This design was run with modified .lib files in place of the original ASAP7 PDK's. Gate delays, capacitances and power were changed (see the excerpt below), so these are not the results of the original ASAP7. The PDK's .lef, .gds and wire RC files are unchanged.

### src/rtl/le_word_packer.sv
// le_word_packer: packs a valid/ready byte stream into little-endian words, first byte in bits [7:0];
// byte_last_i closes a partial word early, zero-padded and tagged with its byte count.
module le_word_packer #(
   parameter int DATA_W = 32
) (
   input  logic                         clk,
   input  logic                         reset,
   input  logic                         byte_valid_i,
   output logic                         byte_ready_o,
   input  logic [7:0]                   byte_data_i,
   input  logic                         byte_last_i,
   output logic                         word_valid_o,
   input  logic                         word_ready_i,
   output logic [DATA_W-1:0]            word_data_o,
   output logic [$clog2(DATA_W/8):0]    word_bytes_o,
   output logic                         word_last_o
);
   localparam int BYTES = DATA_W / 8;
   localparam int CNT_W = $clog2(BYTES) + 1;
   localparam int IDX_W = $clog2(BYTES);
   logic [DATA_W-1:0] acc;
   logic [DATA_W-1:0] merged;
   logic [IDX_W-1:0]  idx;
   logic              byte_fire;
   logic              complete;
   assign byte_ready_o = !word_valid_o || word_ready_i;
   assign byte_fire    = byte_valid_i && byte_ready_o;
   assign complete     = byte_last_i || (idx == IDX_W'(BYTES - 1));
   // lanes above idx are already zero because acc is cleared whenever a word closes
   always_comb begin
      merged = acc;
      merged[8*idx +: 8] = byte_data_i;
   end
   always_ff @(posedge clk) begin
      if (!reset) begin
         acc          <= '0;
         idx          <= '0;
         word_valid_o <= 1'b0;
         word_data_o  <= '0;
         word_bytes_o <= '0;
         word_last_o  <= 1'b0;
      end else begin
         if (word_valid_o && word_ready_i) word_valid_o <= 1'b0;
         if (byte_fire) begin
            if (complete) begin
               word_data_o  <= merged;
               word_bytes_o <= CNT_W'(idx) + CNT_W'(1);
               word_last_o  <= byte_last_i;
               word_valid_o <= 1'b1;
               acc          <= '0;
               idx          <= '0;
            end else begin
               acc <= merged;
               idx <= idx + IDX_W'(1);
            end
         end
      end
   end
endmodule
### config.mk
export PLATFORM = asap7
export DESIGN_NAME = le_word_packer
export DESIGN_NICKNAME = d
export VERILOG_FILES = /design/src/rtl/le_word_packer.sv
export SDC_FILE = /design/constraint.sdc
export NUM_CORES = 1
export LEC_CHECK = 0
export BUFFER_PORTS_ARGS = -buffer_cell BUFx4_ASAP7_75t_R
export CAP_MARGIN = 10
export CORE_MARGIN = 1
export CORE_UTILIZATION = 35
export CORNER = WC
export DETAILED_ROUTE_END_ITERATION = 16
export PLACE_DENSITY = 0.65
export RECOVER_POWER = 50
export SYNTH_ARGS = -nofsm -noshare
export SYNTH_HDL_FRONTEND = slang
export SYNTH_SLANG_ARGS = --single-unit
export WC_NLDM_LIB_FILES = /design/modified/asap7sc7p5t_AO_RVT_SS_nldm_211120.lib /design/modified/asap7sc7p5t_INVBUF_RVT_SS_nldm_220122.lib /design/modified/asap7sc7p5t_OA_RVT_SS_nldm_211120.lib /design/modified/asap7sc7p5t_SIMPLE_RVT_SS_nldm_211120.lib /design/modified/asap7sc7p5t_SEQ_RVT_SS_nldm_220123.lib
### constraint.sdc
# times in ps, capacitances in fF
create_clock -name clk -period 470 [get_ports clk]
set_input_delay 94 -clock clk [delete_from_list [all_inputs] [get_ports clk]]
set_output_delay 94 -clock clk [all_outputs]
set_load 5 [all_outputs]
### asap7_excerpts/config.mk
# Excerpt of asap7/config.mk
# A value set with ?= is a default, which the design's own settings replace.
export DONT_USE_CELLS          = *x1p*_ASAP7* *xp*_ASAP7*
export DONT_USE_CELLS          += SDF* ICG*
export IO_PLACER_H             ?= M4
export IO_PLACER_V             ?= M5
export PLACE_DENSITY ?= 0.60
export MIN_ROUTING_LAYER       ?= M2
export MIN_CLK_ROUTING_LAYER   ?= M4
export MAX_ROUTING_LAYER       ?= M7
### asap7_excerpts/tech.lef
# Excerpt of asap7/lef/asap7_tech_1x_201209.lef
LAYER M2
  TYPE ROUTING ;
  DIRECTION HORIZONTAL ;
  WIDTH 0.018 ;
  PITCH 0.045 0.036 ;
END M2
LAYER M3
  TYPE ROUTING ;
  DIRECTION VERTICAL ;
  PITCH 0.036 ;
  WIDTH 0.018 ;
END M3
LAYER M4
  TYPE ROUTING ;
  DIRECTION HORIZONTAL ;
  PITCH 0.048 ;
  WIDTH 0.024 ;
END M4
LAYER M5
  TYPE ROUTING ;
  DIRECTION VERTICAL ;
  PITCH 0.048 ;
  WIDTH 0.024 ;
END M5
LAYER M6
  TYPE ROUTING ;
  DIRECTION HORIZONTAL ;
  PITCH 0.064 ;
  WIDTH 0.032 ;
END M6
LAYER M7
  TYPE ROUTING ;
  DIRECTION VERTICAL ;
  PITCH 0.064 ;
  WIDTH 0.032 ;
  TYPE ROUTING ;
  DIRECTION VERTICAL ;
END M7
# Excerpt of asap7/lef/asap7sc7p5t_28_R_1x_220121a.lef
SITE asap7sc7p5t
  CLASS CORE ;
  SIZE 0.054 BY 0.270 ;
END asap7sc7p5t
### asap7_excerpts/setRC.tcl
# Excerpt of asap7/setRC.tcl
# kohm/um and fF/um, for estimates until the routed wires are extracted.
set_layer_rc -layer M2 -resistance 4.62311E-02 -capacitance 1.84542E-01
set_layer_rc -layer M3 -resistance 3.63251E-02 -capacitance 1.53955E-01
set_layer_rc -layer M4 -resistance 2.03083E-02 -capacitance 1.89434E-01
set_layer_rc -layer M5 -resistance 1.93005E-02 -capacitance 1.71593E-01
set_layer_rc -layer M6 -resistance 1.18619E-02 -capacitance 1.76146E-01
set_layer_rc -layer M7 -resistance 1.25311E-02 -capacitance 1.47030E-01
set_wire_rc -signal -resistance 3.23151E-02 -capacitance 1.73323E-01
set_wire_rc -clock -resistance 5.13971E-02 -capacitance 1.44549E-01
### asap7_excerpts/modified/cells.lib
/* modified .lib: these are not the original PDK's values */
/* Excerpt of the modified library that the flow read. Cells: for some kinds of gate, the type with
   the most total area after synthesis of the first run. It also covers part of the worst setup path
   after layout of the first run. Some of that path's arcs have their delay table, with only the
   index points near the path's slews and loads. Where several tables fit an arc's edges, the
   slowest sets its delay; tables that set no delay on this path are left out. The other tables are
   samples, cut to their first index points. Units and nominal conditions, the same in each file,
   are given once. Everything else is left out. */
/* /design/modified/asap7sc7p5t_AO_RVT_SS_nldm_211120.lib (modified) */
library (asap7sc7p5t_AO_RVT_SS_nldm_211120) {
  delay_model : table_lookup;
  capacitive_load_unit (1,ff);
  leakage_power_unit : "1pW";
  time_unit : "1ps";
  voltage_unit : "1V";
  input_threshold_pct_fall : 50;
  input_threshold_pct_rise : 50;
  nom_voltage : 0.63;
  output_threshold_pct_fall : 50;
  output_threshold_pct_rise : 50;
  slew_lower_threshold_pct_fall : 10;
  slew_lower_threshold_pct_rise : 10;
  slew_upper_threshold_pct_fall : 90;
  slew_upper_threshold_pct_rise : 90;
  lu_table_template (delay_template_7x7_x1) {
    variable_1 : input_net_transition;
    variable_2 : total_output_net_capacitance;
  }
  power_lut_template (power_template_7x7_x1) {
    variable_1 : input_transition_time;
    variable_2 : total_output_net_capacitance;
  }
  cell (AO21x1_ASAP7_75t_R) {
    area : 0.08748;
    leakage_power () {
      value : 973.298;
    }
    pin (Y) {
      direction : output;
      function : "(A1 * A2) + (B)";
      internal_power () {
        related_pin : "B";
        when : "(!A1 * !A2)";
        rise_power (power_template_7x7_x1) {
          index_1 ("5, 10");
          index_2 ("0.72, 1.44, 2.88");
          values ( \
            "0.0982552, 0.101478, 0.103942", \
            "0.0954091, 0.098757, 0.101453" \
          );
        }
      }
    }
    pin (A1) {
      direction : input;
      capacitance : 0.571102;
      rise_capacitance : 0.571102;
      fall_capacitance : 0.562837;
    }
    pin (A2) {
      direction : input;
      capacitance : 0.58636;
      rise_capacitance : 0.586096;
      fall_capacitance : 0.58636;
    }
    pin (B) {
      direction : input;
      capacitance : 0.587347;
      rise_capacitance : 0.583129;
      fall_capacitance : 0.587347;
    }
  }
  cell (AO32x1_ASAP7_75t_R) {
    area : 0.11664;
    pin (Y) {
      direction : output;
      function : "(A1 * A2 * A3) + (B1 * B2)";
      timing () {
        related_pin : "A3";
        timing_sense : positive_unate;
        timing_type : combinational;
        when : "(A1 * A2 * B1 * !B2)";
        cell_fall (delay_template_7x7_x1) {
          index_1 ("40, 80, 160");
          index_2 ("0.72, 1.44");
          values ( \
            "63.6698, 69.974", \
            "74.7414, 81.1818", \
            "90.6703, 97.4858" \
          );
        }
      }
    }
    pin (A1) {
      direction : input;
      capacitance : 0.518346;
      rise_capacitance : 0.515158;
      fall_capacitance : 0.518346;
    }
    pin (A2) {
      direction : input;
      capacitance : 0.424968;
      rise_capacitance : 0.424968;
      fall_capacitance : 0.421991;
    }
    pin (A3) {
      direction : input;
      capacitance : 0.478581;
      rise_capacitance : 0.478581;
      fall_capacitance : 0.474341;
    }
    pin (B1) {
      direction : input;
      capacitance : 0.461085;
      rise_capacitance : 0.461085;
      fall_capacitance : 0.460824;
    }
    pin (B2) {
      direction : input;
      capacitance : 0.414134;
      rise_capacitance : 0.414134;
      fall_capacitance : 0.409483;
    }
  }
}
/* /design/modified/asap7sc7p5t_INVBUF_RVT_SS_nldm_220122.lib (modified) */
library (asap7sc7p5t_INVBUF_RVT_SS_nldm_211120) {
  lu_table_template (delay_template_7x7_x1) {
    variable_1 : input_net_transition;
    variable_2 : total_output_net_capacitance;
  }
  cell (BUFx2_ASAP7_75t_R) {
    area : 0.0729;
    leakage_power () {
      value : 1716.17;
    }
    pin (Y) {
      direction : output;
      function : "A";
      timing () {
        related_pin : "A";
        timing_sense : positive_unate;
        timing_type : combinational;
        cell_rise (delay_template_7x7_x1) {
          index_1 ("10, 20, 40, 80");
          index_2 ("5.76, 11.52, 23.04");
          values ( \
            "39.9512, 58.152, 93.9338", \
            "43.4947, 61.6241, 97.5151", \
            "50.1242, 68.1722, 104.072", \
            "60.2775, 78.4528, 114.235" \
          );
        }
      }
    }
    pin (A) {
      direction : input;
      capacitance : 0.390005;
      rise_capacitance : 0.390005;
      fall_capacitance : 0.389909;
    }
  }
  cell (INVx1_ASAP7_75t_R) {
    area : 0.04374;
    leakage_power () {
      value : 565.726;
    }
    pin (Y) {
      direction : output;
      function : "!A";
      timing () {
        related_pin : "A";
        timing_sense : negative_unate;
        timing_type : combinational;
        cell_fall (delay_template_7x7_x1) {
          index_1 ("80, 160");
          index_2 ("2.88, 5.76, 11.52, 23.04");
          values ( \
            "35.2222, 49.0752, 71.487, 115.404", \
            "48.0739, 67.7378, 95.836, 140.844" \
          );
        }
      }
    }
    pin (A) {
      direction : input;
      capacitance : 0.625067;
      rise_capacitance : 0.625067;
      fall_capacitance : 0.624361;
    }
  }
}
/* /design/modified/asap7sc7p5t_OA_RVT_SS_nldm_211120.lib (modified) */
library (asap7sc7p5t_OA_RVT_SS_nldm_211120) {
  lu_table_template (delay_template_7x7_x1) {
    variable_1 : input_net_transition;
    variable_2 : total_output_net_capacitance;
  }
  power_lut_template (power_template_7x7_x1) {
    variable_1 : input_transition_time;
    variable_2 : total_output_net_capacitance;
  }
  cell (OA211x2_ASAP7_75t_R) {
    area : 0.11664;
    leakage_power () {
      value : 1593.75;
    }
    pin (Y) {
      direction : output;
      function : "(A1 * B * C) + (A2 * B * C)";
      timing () {
        related_pin : "A1";
        timing_sense : positive_unate;
        timing_type : combinational;
        cell_rise (delay_template_7x7_x1) {
          index_1 ("5, 10");
          index_2 ("1.44, 2.88, 5.76");
          values ( \
            "28.3754, 33.2688, 41.4599", \
            "29.4161, 34.2974, 42.4984" \
          );
        }
      }
      internal_power () {
        related_pin : "C";
        when : "(!A1 * A2 * B)";
        rise_power (power_template_7x7_x1) {
          index_1 ("5, 10, 20");
          index_2 ("1.44, 2.88");
          values ( \
            "0.13411, 0.137624", \
            "0.133479, 0.137004", \
            "0.132369, 0.136173" \
          );
        }
      }
    }
    pin (A1) {
      direction : input;
      capacitance : 0.416317;
      rise_capacitance : 0.41405;
      fall_capacitance : 0.416317;
    }
    pin (A2) {
      direction : input;
      capacitance : 0.442891;
      rise_capacitance : 0.442891;
      fall_capacitance : 0.442477;
    }
    pin (B) {
      direction : input;
      capacitance : 0.335747;
      rise_capacitance : 0.335747;
      fall_capacitance : 0.33114;
    }
    pin (C) {
      direction : input;
      capacitance : 0.345144;
      rise_capacitance : 0.345144;
      fall_capacitance : 0.338807;
    }
  }
}
/* /design/modified/asap7sc7p5t_SIMPLE_RVT_SS_nldm_211120.lib (modified) */
library (asap7sc7p5t_SIMPLE_RVT_SS_nldm_211120) {
  lu_table_template (delay_template_7x7_x1) {
    variable_1 : input_net_transition;
    variable_2 : total_output_net_capacitance;
  }
  cell (AND3x1_ASAP7_75t_R) {
    area : 0.08748;
    leakage_power () {
      value : 1085.62;
    }
    pin (Y) {
      direction : output;
      function : "(A * B * C)";
      timing () {
        related_pin : "A";
        timing_sense : positive_unate;
        timing_type : combinational;
        cell_rise (delay_template_7x7_x1) {
          index_1 ("5, 10, 20");
          index_2 ("0.72, 1.44");
          values ( \
            "22.6541, 26.7752", \
            "23.5092, 27.606", \
            "25.4694, 29.5782" \
          );
        }
      }
    }
    pin (A) {
      direction : input;
      capacitance : 0.504775;
      rise_capacitance : 0.503282;
      fall_capacitance : 0.504775;
    }
    pin (B) {
      direction : input;
      capacitance : 0.470242;
      rise_capacitance : 0.470242;
      fall_capacitance : 0.461825;
    }
    pin (C) {
      direction : input;
      capacitance : 0.469516;
      rise_capacitance : 0.469516;
      fall_capacitance : 0.459472;
    }
  }
  cell (NAND2x1_ASAP7_75t_R) {
    area : 0.08748;
    leakage_power () {
      value : 662.935;
    }
    pin (Y) {
      direction : output;
      function : "(!A) + (!B)";
    }
    pin (A) {
      direction : input;
      capacitance : 0.786164;
      rise_capacitance : 0.786164;
      fall_capacitance : 0.758557;
    }
    pin (B) {
      direction : input;
      capacitance : 0.785777;
      rise_capacitance : 0.785699;
      fall_capacitance : 0.785777;
    }
  }
  cell (NAND2x2_ASAP7_75t_R) {
    area : 0.1458;
    pin (Y) {
      direction : output;
      function : "(!A) + (!B)";
      timing () {
        related_pin : "B";
        timing_sense : negative_unate;
        timing_type : combinational;
        cell_rise (delay_template_7x7_x1) {
          index_1 ("80, 160, 320");
          index_2 ("5.76, 11.52, 23.04");
          values ( \
            "43.334, 59.9215, 90.1", \
            "58.7988, 81.5387, 115.34", \
            "79.671, 110.73, 157.497" \
          );
        }
      }
    }
    pin (A) {
      direction : input;
      capacitance : 1.52254;
      rise_capacitance : 1.52254;
      fall_capacitance : 1.47078;
    }
    pin (B) {
      direction : input;
      capacitance : 1.62431;
      rise_capacitance : 1.62431;
      fall_capacitance : 1.62234;
    }
  }
  cell (NOR2x1_ASAP7_75t_R) {
    area : 0.08748;
    leakage_power () {
      value : 879.144;
    }
    pin (Y) {
      direction : output;
      function : "(!A * !B)";
      timing () {
        related_pin : "A";
        timing_sense : negative_unate;
        timing_type : combinational;
        cell_fall (delay_template_7x7_x1) {
          index_1 ("40, 80, 160");
          index_2 ("1.44, 2.88, 5.76, 11.52");
          values ( \
            "17.8573, 22.6549, 31.4148, 49.0707", \
            "24.4948, 30.9937, 41.2789, 58.8087", \
            "34.0255, 43.1664, 57.1238, 78.3607" \
          );
        }
      }
    }
    pin (A) {
      direction : input;
      capacitance : 0.940205;
      rise_capacitance : 0.913092;
      fall_capacitance : 0.940205;
    }
    pin (B) {
      direction : input;
      capacitance : 0.955654;
      rise_capacitance : 0.955654;
      fall_capacitance : 0.953931;
    }
  }
  cell (OR2x2_ASAP7_75t_R) {
    area : 0.08748;
    leakage_power () {
      value : 1293.65;
    }
    pin (Y) {
      direction : output;
      function : "(A) + (B)";
      timing () {
        related_pin : "A";
        timing_sense : positive_unate;
        timing_type : combinational;
        cell_rise (delay_template_7x7_x1) {
          index_1 ("5, 10, 20");
          index_2 ("1.44, 2.88, 5.76");
          values ( \
            "16.4329, 19.7755, 25.8254", \
            "17.6192, 20.9586, 27.0275", \
            "19.8668, 23.1977, 29.252" \
          );
        }
      }
    }
    pin (A) {
      direction : input;
      capacitance : 0.477764;
      rise_capacitance : 0.469289;
      fall_capacitance : 0.477764;
    }
    pin (B) {
      direction : input;
      capacitance : 0.491689;
      rise_capacitance : 0.491689;
      fall_capacitance : 0.490673;
    }
  }
}
/* /design/modified/asap7sc7p5t_SEQ_RVT_SS_nldm_220123.lib (modified) */
library (asap7sc7p5t_SEQ_RVT_SS_nldm_220123) {
  lu_table_template (delay_template_7x7) {
    variable_1 : input_net_transition;
    variable_2 : total_output_net_capacitance;
  }
  power_lut_template (passive_power_template_7x1) {
    variable_1 : input_transition_time;
  }
  cell (DFFHQNx1_ASAP7_75t_R) {
    area : 0.2916;
    leakage_power () {
      value : 3400.1;
    }
    pin (QN) {
      direction : output;
      function : "IQN";
      timing () {
        related_pin : "CLK";
        timing_sense : non_unate;
        timing_type : rising_edge;
        cell_rise (delay_template_7x7) {
          index_1 ("10, 20, 40");
          index_2 ("1.44, 2.88, 5.76");
          values ( \
            "52.4855, 60.8725, 75.0145", \
            "54.9479, 63.3318, 77.4795", \
            "59.5027, 67.8864, 82.0315" \
          );
        }
      }
    }
    pin (CLK) {
      direction : input;
      capacitance : 0.446638;
      rise_capacitance : 0.446567;
      fall_capacitance : 0.446638;
      internal_power () {
        when : "(!D * !QN)";
        fall_power (passive_power_template_7x1) {
          index_1 ("5, 10");
          values ( \
            "0.564128, 0.561499" \
          );
        }
      }
    }
    pin (D) {
      direction : input;
      capacitance : 0.524726;
      rise_capacitance : 0.524726;
      fall_capacitance : 0.518657;
    }
    ff (IQN,IQNN) {
      clocked_on : "CLK";
      next_state : "!D";
    }
  }
}
(results with the modified .lib)
# Cells and area after synthesis of the first run, for the excerpt's cell types
# synth_cells_by_type
cell_type,count,total_area_um2
DFFHQNx1,71,20.704
OA211x2,34,3.966
AO21x1,35,3.062
NAND2x1,35,3.062
AO32x1,24,2.799
INVx1,64,2.799
BUFx2,30,2.187
AND3x1,24,2.100
NOR2x1,20,1.750
NAND2x2,4,0.583
OR2x2,1,0.087
other types (13),56,5.642
total,398,48.741

# Worst setup path after layout of the first run, arc by arc
# Loads are pin plus wire capacitance. Wire resistance can move a delay away from a plain table lookup.
# layout_path_start
path_type,reg-to-reg
launch_clk_at_ps,84.2
# layout_path_arcs
cell_type,pins,edge_in_out,wire_delay_in_ps,input_transition_ps,output_load_fF,arc_delay_ps,t_out_ps
DFFHQNx1,CLK to QN,rise to rise,0.0,32.1,2.46,63.5,147.7
BUFx2,A to Y,rise to rise,0.2,36.0,19.64,91.1,239.0
INVx1,A to Y,rise to fall,0.8,147.7,7.25,71.0,310.9
NAND2x2,B to Y,fall to rise,1.9,86.5,7.60,49.8,362.6
NOR2x1,A to Y,rise to fall,0.9,69.7,5.25,36.7,400.1
AO32x1,A3 to Y,fall to fall,0.6,44.7,0.58,63.8,464.5
# layout_path_end
t_arrival_ps,464.5
t_required_ps,550.9
path_slack_ps,86.4

(results with the modified .lib)
==> results.sh, run 1 <==
export IMPL_max_slew_worst_pin_slew_ps=160
export IMPL_r2r_end="acc[16]"
export IMPL_critPathRequiredTime_ps=551
export IMPL_fin_util_pct=39.2
export IMPL_grt_max_degree=74
export IMPL_core_um2=137
export IMPL_grt_pass1_vias=3039
export IMPL_netlist_area_leader_share_pct=42.5
export IMPL_cts_post_setup_buffers_inserted=0
export IMPL_setup_slack_ps=86.4
export IMPL_final_area_um2=53.6
export IMPL_clk_pin_slew_ps=32
export IMPL_synth_top_area_cell="DFFHQNx1"
export IMPL_area_delta_synth_final_pct=9.87
export IMPL_synth_flop_cell="DFFHQNx1"
export IMPL_synth_nets=411
export IMPL_grt_pass1_wl_um=1440
export IMPL_status="finished clean"
export IMPL_overflow=0
export IMPL_wirelength_um=882
export IMPL_cts_tree="done"
export IMPL_drive_above_1_share_pct=30.0
export IMPL_finalHoldViolCount=0
export IMPL_synth_most_common_cell="DFFHQNx1"
export IMPL_timing_final_crit_period_ps=384
export IMPL_r2r_start="idx[1]"
export IMPL_yosysWarnings=1
export IMPL_worstPathArrival_ps=465
export IMPL_wire_per_inst_um=1.78
export IMPL_post_route_period_util_pct=81.6
export IMPL_clock_fmax_ghz=2.61
export IMPL_n_antenna_cell=0
export IMPL_first_iter_violations=120
export IMPL_ys_seq_area_share_pct=42.5
export IMPL_numCtsBuffers=9
export IMPL_holdPathEnd="acc[26]"
export IMPL_vdd_drop_max_v=0.00203
export IMPL_design_die_area_um2=190
export IMPL_reg2reg_slack_ps=86
export IMPL_synth_seq_cells=71
export IMPL_p_int_w=0.000302
export IMPL_worstPathMaxFanout=28
export IMPL_power_density_nw_per_um2=7150
export IMPL_synth_distinct_cells=24
export IMPL_initial_core_util_pct=35.7
export IMPL_ys_top_cells_by_count="DFFHQNx1 (71), INVx1 (64), AO21x1 (35), NAND2x1 (35), OA211x2 (34)"
export IMPL_ant_nets=0
export IMPL_p_sw_w=0.0000798
export IMPL_synth_avg_cell_area_um2=0.122
export IMPL_max_stage_delay_ps=91
export IMPL_pre_cts_ws_ps=126
export IMPL_netlist_instances=398
export IMPL_crit_chain="BUFx2 -> INVx1 -> NAND2x2 -> NOR2x1 -> AO32x1"
export IMPL_hp_class="reg -> reg"
export IMPL_clock_skew_ps=5.14
export IMPL_cts_max_level=3
export IMPL_seqPwrFrac_pct=49.6
export IMPL_critPathBufInv=2
export IMPL_die_w_um=13.8
export IMPL_placed_cell_area_um2=52.0
export IMPL_track_usage_pct=5.78
export IMPL_numPortBuffers=50
export IMPL_ctsHoldBuffers=0
export IMPL_drv_slew=0
export IMPL_via_count=3221
export IMPL_viasPerCell=6.49
export IMPL_num_rows=43
export IMPL_setup_viol=0
export IMPL_r2r_cells=5
export IMPL_pin_count=51
export IMPL_path_class="reg -> reg"
export IMPL_async_flop_share_pct=0
export IMPL_end_kind="flop"
export IMPL_drv_cap=0
export IMPL_rsz0062_at_grt="no"
export IMPL_setup_tns_ps=0
export IMPL_p_leak_nw=590
export IMPL_dp_hpwl_um=597
export IMPL_clk_latency_ps=85
export IMPL_synth_area_um2=48.7
export IMPL_crit_family="buffers and inverters"
export IMPL_cts_root_buffer_cell="BUFx4"
export IMPL_synth_area_leaders="DFFHQNx1 (42%), OA211x2 (8.1%), AO21x1 (6.3%), NAND2x1 (6.3%), AO32x1 (5.7%)"
export IMPL_cts_resized=0
export IMPL_first_pass_iters=4
export IMPL_p_clk_share_pct=34.3
export IMPL_cpMaxStageDelayCell="BUFx2"
export IMPL_p_comb_share_pct=16.0
export IMPL_cts_buffer_depth=2
export IMPL_clock_sinks=71
export IMPL_hp_start="acc[26]"
export IMPL_die_h_um=13.8
export IMPL_route_detailed_drc=0
export IMPL_place_gp_congestion=0.523
export IMPL_slew_limit_headroom_pct=49.9
export IMPL_nets=419
export IMPL_min_path_cells=1
export IMPL_swShare_pct=20.8
export IMPL_startpoint_type="flop"
[layer usage]
layer	wire [um]	track usage [%]
M3	420	11.2
M6	0	0
M5	35	2.34
M7	0	0
M4	73	1.75
M2	352	13.1
[cell type report]
type                       count  area (um2)
inverter                      65        2.84
sequential                    71        20.7
fill                         683        83.1
multi-input combinational    204        20.1
clock buffer                  12        1.53
timing repair buffer          55        5.69
clock inverter                 3       0.204
tap                           86        2.51
[how the worst max path moves through the flow]
stage                             from               to  slack, ps  cells after the start
final                           idx[1]          acc[16]         86                      5
after global routing            idx[1]          acc[16]         68                      5
after CTS                       idx[0]          acc[13]        120                      4
after detailed placement        idx[0]          acc[15]        126                      4
after global placement          idx[0]           acc[9]        131                      4
after floorplan           word_ready_i  word_data_o[27]        186                      6
[sequential cells by signal, summed over array words and instances (netlist names)]
register      cells
word_data_o      32
word_valid_o      1
idx               2
word_last_o       1
acc              32
word_bytes_o      3
[cell usage in the layout, fill, tap and decap left out, types with 7 or more instances in the layout]
cell       n
AND2x2     7
AND3x1    24
AND4x1     8
AO21x1    35
AO32x1    24
BUFx4     59
DFFHQNx1  71
INVx1     65
NAND2x1   36
NOR2x1    20
OA211x2   34
[power groups by stage]
stage          registers [W]  logic [W]  clock network, W
3_5_place_dp        0.000197  0.0000620                 0
2_1_floorplan       0.000196  0.0000513                 0
6_report            0.000190  0.0000614          0.000131
5_1_grt             0.000190  0.0000643          0.000137
3_3_place_gp        0.000197  0.0000615                 0
4_1_cts             0.000190  0.0000622          0.000132
[worst reg2reg max path: cells and delay by family (launching register included)]
kind | cells | stage delay [ps]
DFF | 1 | 64
buffers and inverters | 2 | 163
AOI/OAI and AO/OA | 1 | 64
and+or+nand+nor | 2 | 89
[stage by stage]
stage,power [W],hold slack [ps],cells
after global routing,0.000391,49.7,496
after detailed placement,0.000259,51.9,481
final,0.000383,52.4,496
after floorplan,0.000247,50.7,398
after global placement,0.000258,52.3,481
after CTS,0.000384,52.6,496
[logic make-up after synthesis]
group / Yosys count / synth area share [%]
DFF: 71 / 42.5
AOI/OAI and AO/OA: 103 / 22.3
buffers and inverters: 123 / 16.2
and+or+nand+nor: 101 / 19.0
No activity file was read; power rests on OpenSTA's default activity.
==> run 2, diff against run 1 <==
PLACE_DENSITY = 0.67   (was 0.65)
clock period = 315 ps   (was 470 ps; I/O delays follow)
(results with the modified .lib)
==> run 2 against run 1 <==
Against the previous run:
- sequential share of layout area fell by 0.49 points
- global-route usage fell by 0.078 points
- sequential power rose by 49%
- sequential cell count did not move
- via count fell by 0.37%
==> results.sh, run 2 (synthesis gave the netlist of run 1 again) <==
export IMPL_clk_latency_ps=84
export IMPL_viasPerCell=6.39
export IMPL_setup_viol=0
export IMPL_hp_class="in -> reg"
export IMPL_num_rows=43
export IMPL_startpoint_type="flop"
export IMPL_first_pass_iters=4
export IMPL_max_stage_delay_ps=66
export IMPL_critPathRequiredTime_ps=252
export IMPL_vdd_drop_max_v=0.00270
export IMPL_die_h_um=13.8
export IMPL_cts_root_buffer_cell="BUFx4"
export IMPL_dp_hpwl_um=609
export IMPL_wire_per_inst_um=1.72
export IMPL_ctsHoldBuffers=0
export IMPL_drv_cap=0
export IMPL_die_w_um=13.8
export IMPL_final_common_cell="DFFHQNx1"
export IMPL_clk_pin_slew_ps=33
export IMPL_post_route_period_util_pct=90.8
export IMPL_pin_count=51
export IMPL_final_cell_mix="DFFHQNx1 (71), INVx1 (64), BUFx4 (59)"
export IMPL_cts_post_setup_buffers_inserted=0
export IMPL_timing_final_crit_period_ps=286
export IMPL_n_antenna_cell=0
export IMPL_via_count=3209
export IMPL_cts_max_level=3
export IMPL_fin_util_pct=39.7
export IMPL_grt_pass1_vias=3008
export IMPL_track_usage_pct=5.70
export IMPL_p_leak_nw=607
export IMPL_slew_limit_headroom_pct=62.8
export IMPL_top_regs="acc x32, word_data_o x32, word_bytes_o x3"
export IMPL_grt_pass1_wl_um=1420
export IMPL_initial_core_util_pct=35.7
export IMPL_end_kind="output port"
export IMPL_cts_resized=0
export IMPL_clock_skew_ps=5.42
export IMPL_crit_chain="OR2x2 -> BUFx4"
export IMPL_numPortBuffers=50
export IMPL_cts_buffer_depth=2
export IMPL_place_gp_congestion=0.523
export IMPL_cpMaxStageDelayCell="DFFHQNx1"
export IMPL_drive_above_1_share_pct=31.3
export IMPL_clock_fmax_ghz=3.50
export IMPL_area_delta_synth_final_pct=11.3
export IMPL_power_density_nw_per_um2=10300
export IMPL_core_um2=137
export IMPL_grt_max_degree=53
export IMPL_design_die_area_um2=190
export IMPL_clock_sinks=71
export IMPL_finalHoldViolCount=0
export IMPL_wirelength_um=863
export IMPL_drv_slew=0
export IMPL_worstPathMaxFanout=4
export IMPL_setup_tns_ps=0
export IMPL_first_iter_violations=75
export IMPL_overflow=0
export IMPL_worstPathArrival_ps=223
export IMPL_rsz0062_at_grt="no"
export IMPL_max_slew_worst_pin_slew_ps=119
export IMPL_numCtsBuffers=9
export IMPL_status="finished clean"
export IMPL_route_detailed_drc=0
export IMPL_nets=424
export IMPL_cts_tree="done"
export IMPL_ant_nets=0
export IMPL_path_class="reg -> out"
run 2: layout make-up:
cell class | instances | area [um2]
clock buffers | 12 | 1.36
inverters | 65 | 2.86
clock inverters | 4 | 0.248
multi-input cells | 204 | 20.1
flip-flops and latches | 71 | 20.7
repair buffers | 60 | 6.49
well taps | 86 | 2.51
fillers | 685 | 82.4
run 2: stage by stage:
step | hold WS, ps | instance area [um2] | setup slack [ps] | instances | total power (W)
2_1_floorplan | 50.7 | 48.7 | 53.8 | 398 | 0.000368
3_3_place_gp | 52.2 | 52.8 | 42.8 | 486 | 0.000389
3_5_place_dp | 52.1 | 52.8 | 37.3 | 486 | 0.000389
4_1_cts | 21.1 | 54.4 | 26.0 | 502 | 0.000560
5_1_grt | 17.6 | 54.2 | 18.4 | 502 | 0.000571
6_report | 23.6 | 54.2 | 28.9 | 502 | 0.000557
run 2: per-layer routing:
layer / vias up / track usage, % / wire [um]
M1: 1326 / - / -
M2: 1682 / 13.1 / 355
M3: 159 / 10.9 / 407
M4: 42 / 1.83 / 71
M5: 0 / 2.19 / 29
M6: 0 / 0 / 0
M7: - / 0 / 0
run 2: worst max-delay path: cells and delay by family, from the launching register on:
| family | cells | cell delay (ps) |
|---|---|---|
| simple gates | 1 | 28 |
| buf+inv | 1 | 45 |
| flops | 1 | 66 |
run 2: report_power, final:
| part | internal [W] | leakage, nW | switching (W) |
|---|---|---|---|
| combinational | 0.0000522 | 382 | 0.0000428 |
| sequential | 0.000277 | 202 | 0.00000582 |
| clock | 0.000109 | 23.8 | 0.0000695 |
| total | 0.000438 | 607 | 0.000118 |
run 2: final timing paths:
kind	from	end	slack [ps]	depth (start not counted)
worst max-delay path	word_valid_o	byte_ready_o	29	2
worst min-delay path	word_ready_i	word_valid_o	24	3
worst max register to register	idx[1]	word_data_o[16]	32	5
worst min register to register	acc[30]	acc[30]	52	1
==> run 3, diff against run 2 <==
PLACE_DENSITY = 0.65   (was 0.67)
clock period = 310 ps   (was 315 ps; I/O delays follow)
(results with the modified .lib)
==> run 3 against run 2 <==
Against the previous run:
- clock power about the same
- final area down 0.27%
- first-iteration DRC count grew 8.0%
- critical path type unchanged
- critical endpoint unchanged
- largest cell class unchanged
- largest power group unchanged
==> results.sh, run 3 (synthesis gave the netlist of run 1 again) <==
export IMPL_clock_fmax_ghz=3.51
export IMPL_cts_post_setup_buffers_inserted=0
export IMPL_power_density_nw_per_um2=10400
export IMPL_wire_per_inst_um=1.75
export IMPL_worstPathMaxFanout=4
export IMPL_cts_resized=0
export IMPL_ctsHoldBuffers=0
export IMPL_route_detailed_drc=0
export IMPL_design_die_area_um2=190
export IMPL_grt_pass1_vias=3111
export IMPL_overflow=0
export IMPL_numCtsBuffers=9
export IMPL_critPathRequiredTime_ps=248
export IMPL_first_pass_iters=4
export IMPL_swShare_pct=21.1
export IMPL_post_route_period_util_pct=91.9
export IMPL_rsz0062_at_grt="no"
export IMPL_final_cells=501
export IMPL_p_leak_nw=603
export IMPL_setup_viol=0
export IMPL_nets=423
export IMPL_slew_limit_headroom_pct=56.1
export IMPL_clock_sinks=71
export IMPL_timing_final_crit_period_ps=285
export IMPL_track_usage_pct=5.80
export IMPL_fin_util_pct=39.6
export IMPL_dp_hpwl_um=619
export IMPL_grt_max_degree=56
export IMPL_hp_class="in -> reg"
export IMPL_die_w_um=13.8
export IMPL_grt_pass1_wl_um=1460
export IMPL_ant_nets=0
export IMPL_pin_count=51
export IMPL_drive_above_1_share_pct=31.1
export IMPL_cts_tree="done"
export IMPL_via_count=3260
export IMPL_path_class="reg -> out"
export IMPL_p_sw_w=0.000119
export IMPL_top_regs="acc x32, word_data_o x32, word_bytes_o x3"
export IMPL_wirelength_um=876
export IMPL_finalHoldViolCount=0
export IMPL_status="finished clean"
export IMPL_drv_slew=0
export IMPL_die_h_um=13.8
export IMPL_cts_max_level=3
export IMPL_multi_input_area_um2=20.1
export IMPL_core_um2=137
export IMPL_worstPathArrival_ps=223
export IMPL_n_antenna_cell=0
export IMPL_first_iter_violations=81
export IMPL_end_kind="output port"
export IMPL_pre_cts_ws_ps=34.0
export IMPL_drv_cap=0
export IMPL_cts_buffer_depth=2
export IMPL_seqPwrFrac_pct=51.0
export IMPL_setup_slack_ps=25.1
export IMPL_startpoint_type="flop"
export IMPL_max_slew_worst_pin_slew_ps=140
export IMPL_final_cell_mix="DFFHQNx1 (71), INVx1 (64), BUFx4 (59)"
export IMPL_dp_cells=485
export IMPL_final_common_cell="DFFHQNx1"
export IMPL_p_clk_share_pct=32.0
export IMPL_fillers=704
export IMPL_setup_tns_ps=0
export IMPL_seqCellArea_um2=20.7
export IMPL_clk_pin_slew_ps=31
export IMPL_num_rows=43
export IMPL_area_delta_synth_final_pct=11.0
export IMPL_place_gp_congestion=0.528
export IMPL_clk_latency_ps=85
export IMPL_clock_skew_ps=5.63
export IMPL_p_comb_share_pct=17.0
export IMPL_initial_core_util_pct=35.7
export IMPL_cts_root_buffer_cell="BUFx4"
export IMPL_vdd_drop_max_v=0.00303
export IMPL_p_int_w=0.000444
export IMPL_numPortBuffers=50
export IMPL_viasPerCell=6.51
==> run 3: cell count changes in the layout (fill, tap and decap cells not counted) <==
cell,delta
BUFx6f,-1
==> run 3: layer usage <==
metal,GRT usage (%),vias up,wire [um]
M1,-,1324,-
M2,12.8,1729,338
M7,0,-,0
M4,2.00,39,69
M3,11.7,168,440
M5,1.76,0,27
M6,0,0,0
==> run 3: path summary, 6_finish.rpt <==
path                              startpoint              end  slack [ps]  depth (start not counted)
worst max-delay path            word_valid_o     byte_ready_o          25                          2
worst min-delay path            word_ready_i     word_valid_o          23                          3
worst max register to register        idx[1]  word_data_o[19]          31                          5
worst min register to register       acc[27]          acc[27]          52                          1
==> run 3: critical path, stage by stage, from the launching register on <==
cell and delay (ps):
DFFHQNx1 66, OR2x2 27, BUFx4 45
==> run 3: power groups by stage <==
stage	clock network [W]	registers (W)	logic, W
after floorplan	0	0.000297	0.0000776
after global placement	0	0.000298	0.0000967
after detailed placement	0	0.000298	0.0000971
after CTS	0.000182	0.000288	0.0000975
after global routing	0.000189	0.000288	0.000101
final	0.000180	0.000288	0.0000961
==> run 3: final cells by class <==
| type | count | area share [%] |
|---|---|---|
| flip-flops and latches | 71 | 38.3 |
| multi-input cells | 204 | 37.1 |
| repair buffers | 59 | 11.7 |
| inverters | 65 | 5.28 |
| well taps | 86 | 4.64 |
| clock buffers | 12 | 2.51 |
| clock inverters | 4 | 0.458 |
==> run 3: per-stage QoR <==
step                hold WS [ps]  instance area (um2)  total power [W]
detailed placement          52.0                 52.6         0.000395
global placement            52.0                 52.6         0.000394
floorplan                   50.7                 48.7         0.000374
global route                19.9                 54.1         0.000578
CTS                         22.2                 54.2         0.000567
finish                      23.2                 54.1         0.000564
